--- src/rtl/scan_cmd_parser.sv ---
// scan_cmd_parser: host UART packet parser that loads the scan-timing
// register set atomically and fires the txdone start strobe.
//
// Ports:
//   sys_clk_100M, reset (async, active-low)
//   rx_data/rx_valid           : received UART byte + 1-cycle strobe
//   tx_data/tx_valid/tx_ready  : ack byte pair out (valid/ready)
//   busy                       : parser not in IDLE
//   txdone                     : START pulse, START_PULSE_LEN cycles
//   err_cnt                    : saturating rejected-packet count
//   frame_nums .. spad_period  : scan-timing parameter registers
`timescale 1ns/1ps
module scan_cmd_parser #(
   parameter int unsigned TIMEOUT_CYCLES  = 1_000_000,
   parameter int unsigned START_PULSE_LEN = 4
) (
   input  logic        sys_clk_100M,
   input  logic        reset,
   input  logic [7:0]  rx_data,
   input  logic        rx_valid,
   output logic [7:0]  tx_data,
   output logic        tx_valid,
   input  logic        tx_ready,
   output logic        busy,
   output logic        txdone,
   output logic [7:0]  err_cnt,
   output logic [7:0]  frame_nums,
   output logic [7:0]  pixel_nums,
   output logic [7:0]  laser_nums,
   output logic [7:0]  spad_nums,
   output logic [8:0]  i_cnt_value,
   output logic [31:0] sig_start_frame,
   output logic [15:0] duty_cycle_frame,
   output logic [31:0] sig_start_spad,
   output logic [15:0] duty_cycle_spad,
   output logic [31:0] sig_start_pixel,
   output logic [15:0] duty_cycle_pixel,
   output logic [31:0] sig_start_laser,
   output logic [15:0] duty_cycle_laser,
   output logic [63:0] frame_period,
   output logic [31:0] pixel_period,
   output logic [31:0] laser_period,
   output logic [31:0] spad_period
);

   localparam int unsigned GW = $clog2(TIMEOUT_CYCLES + 1);
   localparam int unsigned PW = $clog2(START_PULSE_LEN + 1);

   typedef enum logic [2:0] {
      S_IDLE, S_CMD, S_LEN, S_DATA,
      S_CSUM, S_EXEC, S_ACK0, S_ACK1
   } state_t;

   state_t        r_state;
   logic [7:0]    r_cmd;
   logic [7:0]    r_sum;
   logic [7:0]    r_left;
   logic          r_bad;
   logic [63:0]   r_buf;
   logic [GW-1:0] r_gap;
   logic [PW-1:0] r_pulse;

   logic       w_in_pkt;
   logic       w_timeout;
   logic       w_commit;
   logic       w_start;
   logic       w_err_inc;
   logic [4:0] w_map;

   // {known, expected payload length} for a command byte
   function automatic logic [4:0] f_map(input logic [7:0] c);
      case (c)
         8'h01, 8'h02, 8'h03, 8'h04:        return 5'h11;
         8'h05, 8'h07, 8'h09, 8'h0B, 8'h0D: return 5'h12;
         8'h06, 8'h08, 8'h0A, 8'h0C,
         8'h0F, 8'h10, 8'h11:               return 5'h14;
         8'h0E:                             return 5'h18;
         8'h20:                             return 5'h10;
         default:                           return 5'h00;
      endcase
   endfunction

   assign w_map    = f_map(r_cmd);
   assign w_in_pkt = (r_state == S_CMD) || (r_state == S_LEN) ||
                     (r_state == S_DATA) || (r_state == S_CSUM);
   assign w_timeout = w_in_pkt && !rx_valid &&
                      (r_gap == GW'(TIMEOUT_CYCLES - 1));
   assign w_commit  = (r_state == S_EXEC) && !r_bad;
   assign w_start   = w_commit && (r_cmd == 8'h20);
   assign w_err_inc = ((r_state == S_EXEC) && r_bad) || w_timeout;
   assign busy      = (r_state != S_IDLE);

   always_ff @(posedge sys_clk_100M or negedge reset) begin
      if (!reset) begin
         r_state  <= S_IDLE;
         r_cmd    <= '0;
         r_sum    <= '0;
         r_left   <= '0;
         r_bad    <= 1'b0;
         r_buf    <= '0;
         r_gap    <= '0;
         tx_data  <= '0;
         tx_valid <= 1'b0;
         err_cnt  <= '0;
      end else begin
         if (!w_in_pkt || rx_valid || w_timeout)
            r_gap <= '0;
         else
            r_gap <= r_gap + GW'(1);

         case (r_state)
            S_IDLE: begin
               if (rx_valid && rx_data == 8'hA5) begin
                  r_bad   <= 1'b0;
                  r_state <= S_CMD;
               end
            end
            S_CMD: begin
               if (rx_valid) begin
                  r_cmd   <= rx_data;
                  r_sum   <= rx_data;
                  r_state <= S_LEN;
               end
            end
            S_LEN: begin
               if (rx_valid) begin
                  r_sum  <= r_sum + rx_data;
                  r_left <= rx_data;
                  // bad length still consumes len bytes to keep framing
                  if (!w_map[4] || {4'd0, w_map[3:0]} != rx_data)
                     r_bad <= 1'b1;
                  r_state <= (rx_data == 8'd0) ? S_CSUM : S_DATA;
               end
            end
            S_DATA: begin
               if (rx_valid) begin
                  r_buf  <= {r_buf[55:0], rx_data};
                  r_sum  <= r_sum + rx_data;
                  r_left <= r_left - 8'd1;
                  if (r_left == 8'd1)
                     r_state <= S_CSUM;
               end
            end
            S_CSUM: begin
               if (rx_valid) begin
                  if (rx_data != r_sum)
                     r_bad <= 1'b1;
                  r_state <= S_EXEC;
               end
            end
            S_EXEC: begin
               tx_valid <= 1'b1;
               tx_data  <= r_bad ? 8'hEE : 8'h5A;
               r_state  <= S_ACK0;
            end
            S_ACK0: begin
               if (tx_ready) begin
                  tx_data <= r_cmd;
                  r_state <= S_ACK1;
               end
            end
            S_ACK1: begin
               if (tx_ready) begin
                  tx_valid <= 1'b0;
                  r_state  <= S_IDLE;
               end
            end
            default: r_state <= S_IDLE;
         endcase

         if (w_timeout)
            r_state <= S_IDLE;

         if (w_err_inc && err_cnt != 8'hFF)
            err_cnt <= err_cnt + 8'd1;
      end
   end

   // Pulse counter is free-running relative to the FSM; a new START
   // reloads it so the pulse simply stretches.
   always_ff @(posedge sys_clk_100M or negedge reset) begin
      if (!reset) begin
         r_pulse <= '0;
         txdone  <= 1'b0;
      end else if (w_start) begin
         r_pulse <= PW'(START_PULSE_LEN - 1);
         txdone  <= 1'b1;
      end else if (r_pulse != '0) begin
         r_pulse <= r_pulse - PW'(1);
      end else begin
         txdone <= 1'b0;
      end
   end

   // Whole register written in one cycle from the shadow buffer
   always_ff @(posedge sys_clk_100M or negedge reset) begin
      if (!reset) begin
         frame_nums       <= '0;
         pixel_nums       <= '0;
         laser_nums       <= '0;
         spad_nums        <= '0;
         i_cnt_value      <= '0;
         sig_start_frame  <= '0;
         duty_cycle_frame <= '0;
         sig_start_spad   <= '0;
         duty_cycle_spad  <= '0;
         sig_start_pixel  <= '0;
         duty_cycle_pixel <= '0;
         sig_start_laser  <= '0;
         duty_cycle_laser <= '0;
         frame_period     <= '0;
         pixel_period     <= '0;
         laser_period     <= '0;
         spad_period      <= '0;
      end else if (w_commit) begin
         case (r_cmd)
            8'h01: frame_nums       <= r_buf[7:0];
            8'h02: pixel_nums       <= r_buf[7:0];
            8'h03: laser_nums       <= r_buf[7:0];
            8'h04: spad_nums        <= r_buf[7:0];
            8'h05: i_cnt_value      <= r_buf[8:0];
            8'h06: sig_start_frame  <= r_buf[31:0];
            8'h07: duty_cycle_frame <= r_buf[15:0];
            8'h08: sig_start_spad   <= r_buf[31:0];
            8'h09: duty_cycle_spad  <= r_buf[15:0];
            8'h0A: sig_start_pixel  <= r_buf[31:0];
            8'h0B: duty_cycle_pixel <= r_buf[15:0];
            8'h0C: sig_start_laser  <= r_buf[31:0];
            8'h0D: duty_cycle_laser <= r_buf[15:0];
            8'h0E: frame_period     <= r_buf;
            8'h0F: pixel_period     <= r_buf[31:0];
            8'h10: laser_period     <= r_buf[31:0];
            8'h11: spad_period      <= r_buf[31:0];
            default: ;
         endcase
      end
   end

endmodule
--- config.mk ---
export PLATFORM = ihp-sg13g2
export DESIGN_NAME = scan_cmd_parser
export DESIGN_NICKNAME = d
export VERILOG_FILES = /design/src/rtl/scan_cmd_parser.sv
export SDC_FILE = /design/constraint.sdc
export NUM_CORES = 1
export LEC_CHECK = 0
export ABC_AREA = 1
export BUFFER_PORTS_ARGS = -buffer_cell sg13g2_buf_1
export CAP_MARGIN = 10
export CORE_MARGIN = 20
export CORE_UTILIZATION = 55
export DETAILED_ROUTE_END_ITERATION = 8
export PLACE_DENSITY = 0.9
export SLEW_MARGIN = 20
export SYNTH_ARGS = -nofsm -noshare
export SYNTH_HDL_FRONTEND = slang
export SYNTH_SLANG_ARGS = --single-unit
--- constraint.sdc ---
create_clock -name sys_clk_100M -period 1.9 [get_ports sys_clk_100M]
set_input_delay 0.095 -clock sys_clk_100M [delete_from_list [all_inputs] [get_ports sys_clk_100M]]
set_output_delay 0.095 -clock sys_clk_100M [all_outputs]
set_load 0.005 [all_outputs]
Yosys cells after proc, flatten, opt, wreduce, memory -nomap -nowiden
Memory sizes are Yosys's and may differ from the RTL's.
Index checks and enable logic that the tools add are counted.
W data, S select, Z words.
Word-level totals
  word-level logic and storage cells: 173
  output and inout port bits: 412
  input port bits: 12
  bits in read-only memories: 320
  flip-flop bits (word level): 526
  memories kept: 1
Memories
  (name not given): depth 64, width 5, rd ports 1, clocked after Yosys merged registers in 0, write ports 0, RTL line 72  | case (c)
Operators by class
  equality and inequality tests: 50
  multiplexer cells: 33
  reduce and logical (&&, ||, !) cells: 55
  add/subtract/negate cells: 5
Operators with widths (number)
  $eq A8 B4 Y1 const B: 8
  $pmux W8 S2: 3
  $reduce_and A2 Y1: 21
  $mux W8: 5
  $mux W3: 12
  $eq A8 B3 Y1 const B: 4
  $pmux W3 S8: 1
  $ne A3 B3 Y1 const B: 7
  $add A20 B1 Y20 const B: 1
  $eq A20 B20 Y1 const B: 1
  $mux W20: 1
  $eq A8 B1 Y1 const B: 2
  $eq A8 B2 Y1 const B: 2
  $eq A8 B5 Y1 const B: 2
  $ne A2 B2 Y1 const B: 8
  $eq A3 B3 Y1 const B: 4
  $reduce_bool A2 Y1: 5
  $reduce_bool A3 Y1: 3
  $add A8 B1 Y8 const B: 1
  $add A8 B8 Y8: 1
  $eq A8 B6 Y1 const B: 1
  $eq A8 B8 Y1 const B: 1
  $logic_not A8 Y1: 1
  $mux W1: 8
  other kinds (21): 40

Longest topological paths before layout
  depth in word-level cells: 8
  gate-level depth with buffers: 17
  gate-level depth less buffers: 16

Worst setup path after synthesis
OpenSTA, ideal clock, no wires.
  path type: register -> register
  from: reg r_gap[0]
  to: reg r_gap[19]
  buffers on the path: 0
  clock period less this slack: 1.548 ns
  setup slack: 0.352 ns
  data required time: 1.781 ns
  arrival time: 1.429 ns
  stages on the path, launching flop included: 12
  library setup time: 0.119 ns
  cell sequence: dfrbpq_1 > nand2_2 > nor3_2 > nand4_1 > nor3_2 > nand3_1 > nor3_2 > nand3_1 > nor3_2 > nand2_2 > nand2_2 > nor2b_2
On the way
  longest elaborated chain between the ends: 4
  elaborated cells on any way between the ends: 5
  those cells by class: add/sub: 1; eq/ne: 1; mux: 1; reduce/logical: 2
Ends and longest elaborated chain
  start, declared: RTL line 60  | logic [GW-1:0] r_gap;
  start signal, assigned: RTL line 109  | r_gap <= r_gap + GW'(1);
  branches (longest 3 deep; another with $add A20 B1 Y20)
  $mux W20 *: RTL line 106  | if (!w_in_pkt || rx_valid || w_timeout)
Every way passes the cells marked *.
A chain may end at the register's enable or synchronous reset.

Final worst setup path
Ends and elaborated chain as after synthesis.

==> metrics <==
RSZ-0062 raised after global routing true; ant diodes 0; Cell Chain, Critical Path nand2_2 > nor3_2 > nand4_1 > nor3_2 > nand3_1 > nor3_2 > nand3_1 > buf_4 > nor3_2 > nand2_2 > nand2_2 > nor2b_2; GRT Total Usage 0.139; vias in the first global route 18000; Worst R2R Path Depth 12; Core Footprint 0.0675 mm2; Worst path top cell family by delay simple AND/OR/NAND/NOR gates; # H-tree levels 4; IO Port Bufs 423; fin crit share 0.977; CP max stage delay 0.21 ns; Worst Hold End r_cmd[0]; DR pass1 iterations 5; Slew Limit Fails 0; Final Hold Fails 0; FF+latch count, synth 526; antenna violations before repair 0; Hold WC Path Type input pin to register; cts bufs inserted 83; VDD IR max 14.1 mV; sw frac 0.209; Max Clock Skew 0.0119 ns; WP buf/inv 1; Setup CP Type register to register; Worst-Margin Slew 0.460 ns; Crit path required time 2.18 ns; Tot Pwr 31.0 mW; first-pass GRT wire length 148 mm; hpwl dp 72.5 mm; Max Clock Freq 539 MHz; commonest non-fill, non-tap cell in the layout buf_1; Setup crit start kind register; syn_nets 2066; Initial Utilization 0.564; Clk Latency, worst-skew pair 0.42 ns; Worst path slowest cell dfrbpq_1; Slew HR 0.816; Int Pwr 24.5 mW; Final setup viols 0; final antenna-violating net count 0; tapcell count 0; r2r startpoint r_gap[0]; worst hold path depth 3; flop-to-flop setup slack 0.04 ns; post-DR wirelength/cell 36.1 um; Place WS 0.115 ns; clk root buf buf_8; Final min period 1.86 ns; Iter 0 DRT Violations 1565; largest registers frame_period: 64 flops, r_buf: 64 flops; share of layout cells above drive strength 1 0.0602; Synth Instances 2054; Reg power frac 0.541; Hold Startpoint rx_data[0]; gr ovfl total 0; Syn Area/Cell 18.5 um2; top-level port count 424; GPL Wtd Cong 0.637; CTS tree built; max-fanout violation count 1; clock slew at the register clock pins of the worst setup and hold paths 0.02 ns; CP Max Fanout 4; final setup TNS 0 ns; clock sink count 526; Vias/cell 6.84; largest net degree at the start of global routing 17; yosys warns 1; die area 0.0919 mm2; Core Rows 68; fill count 2643; Comb pwr share 0.108; DIE HEIGHT 303 um; Worst EP arrival 2.14 ns; # nets final 2791; clock network power share 0.351; Cell Pwr Density 653 mW/mm2; critical path endpoint category register; Synth Cell Area 0.0381 mm2; most frequent cells in the layout buf_1 (711), dfrbpq_1 (525), nand2_1 (519), o21ai_1 (498), inv_1 (137); Clock Path Buffers 3; Netlist cell types 26; violated checks fanout limit; sequential area share after synthesis 0.677; Max-Cap Viols 0; DRC 0; status complete, but fails checks; Final Worst Setup Slack 0.0431 ns; sw power 6.47 mW; Die Wd 303 um; CP most frequent cell nor3_2; vias 19100; Final Util 0.704; routed wire length 101 mm; LEAKAGE 1650 nW; Area Overhead vs Synth 24.7%; R2R Path End r_gap[19]
==> metal layers <==
metal | track usage | part of all wire | wire length [um]
Metal2 | 0.355 | 0.50 | 50400
Metal5 | 0.000185 | 0.0032 | 318
Metal4 | 0.00863 | 0.075 | 7560
Metal3 | 0.208 | 0.42 | 42600
==> through the flow <==
step / cell area [um2] / std cells / hold slack, ns
after floorplan: 38100 / 2054 / 0.192
after global placement: 42900 / 2677 / 0.266
after detailed placement: 42900 / 2678 / 0.275
after CTS: 47400 / 2784 / 0.00616
after global routing: 47500 / 2792 / 0.0264
final: 47500 / 2792 / 0.0440
==> layout make-up <==
class                   instances  area, um2  area share
clock buffers                  97       4380      0.0922
clock inverters                 1       7.26    0.000153
inverters                     137        746      0.0157
multi-input cells            1256      10600       0.223
flip-flops and latches        526      25800       0.543
repair buffers                775       5990       0.126
==> Yosys cell counts, drive strengths merged <==
| cell type | count | share of area |
|---|---|---|
| nor4 | 10 | 0.0029 |
| nor2 | 76 | 0.015 |
| or2 | 1 | 0.00024 |
| xor2 | 8 | 0.0030 |
| nor2b | 4 | 0.0010 |
| buf | 135 | 0.026 |
| nor3 | 29 | 0.0077 |
| nand2 | 525 | 0.10 |
| xnor2 | 10 | 0.0038 |
| mux2 | 9 | 0.0043 |
| dfrbpq | 526 | 0.68 |
| a22oi | 7 | 0.0020 |
| and3 | 1 | 0.00033 |
| nand4 | 7 | 0.0020 |
| nand3 | 29 | 0.0069 |
| inv | 137 | 0.020 |
| a21oi | 31 | 0.0074 |
| a21o | 3 | 0.0010 |
| o21ai | 498 | 0.12 |
| and2 | 4 | 0.00095 |
| nand2b | 4 | 0.00095 |
==> kinds of logic after synthesis <==
family	after synthesis	synth area share
compound gates	539	0.129
xor+xnor	18	0.00686
buf+inv	272	0.0454
flops	526	0.677
mux	9	0.00429
simple gates	690	0.138
==> timing repair <==
action	4_1_cts	5_1_grt
hold endpoints to repair	11	0
setup buffers	0	8
hold buffers	8	0
endpoints found under the setup margin	0	67
resized for setup	0	9
==> how the worst max path moves through the flow <==
stage	from	end	slack [ns]	depth (start not counted)
2_1_floorplan	r_gap[0]	r_gap[19]	0.35	11
3_3_place_gp	r_state[0]	laser_period[24]	0.22	11
3_5_place_dp	r_gap[0]	r_gap[19]	0.12	11
4_1_cts	r_gap[0]	r_gap[19]	0.11	11
5_1_grt	r_gap[0]	r_gap[19]	-0.09	12
6_report	r_gap[0]	r_gap[19]	0.04	12
==> power groups by stage <==
stage	logic (mW)	clock network, mW	registers (mW)
2_1_floorplan	1.85	0	16.7
3_3_place_gp	3.06	0	16.8
3_5_place_dp	3.20	0	16.9
4_1_cts	3.30	10.8	16.8
5_1_grt	3.69	11.2	16.8
6_report	3.36	10.9	16.8
==> worst min-delay path: stages <==
cell     delay, ns
buf_1         0.16
nand2_1       0.08
o21ai_1       0.07
Power figures use the tool's default switching activity.
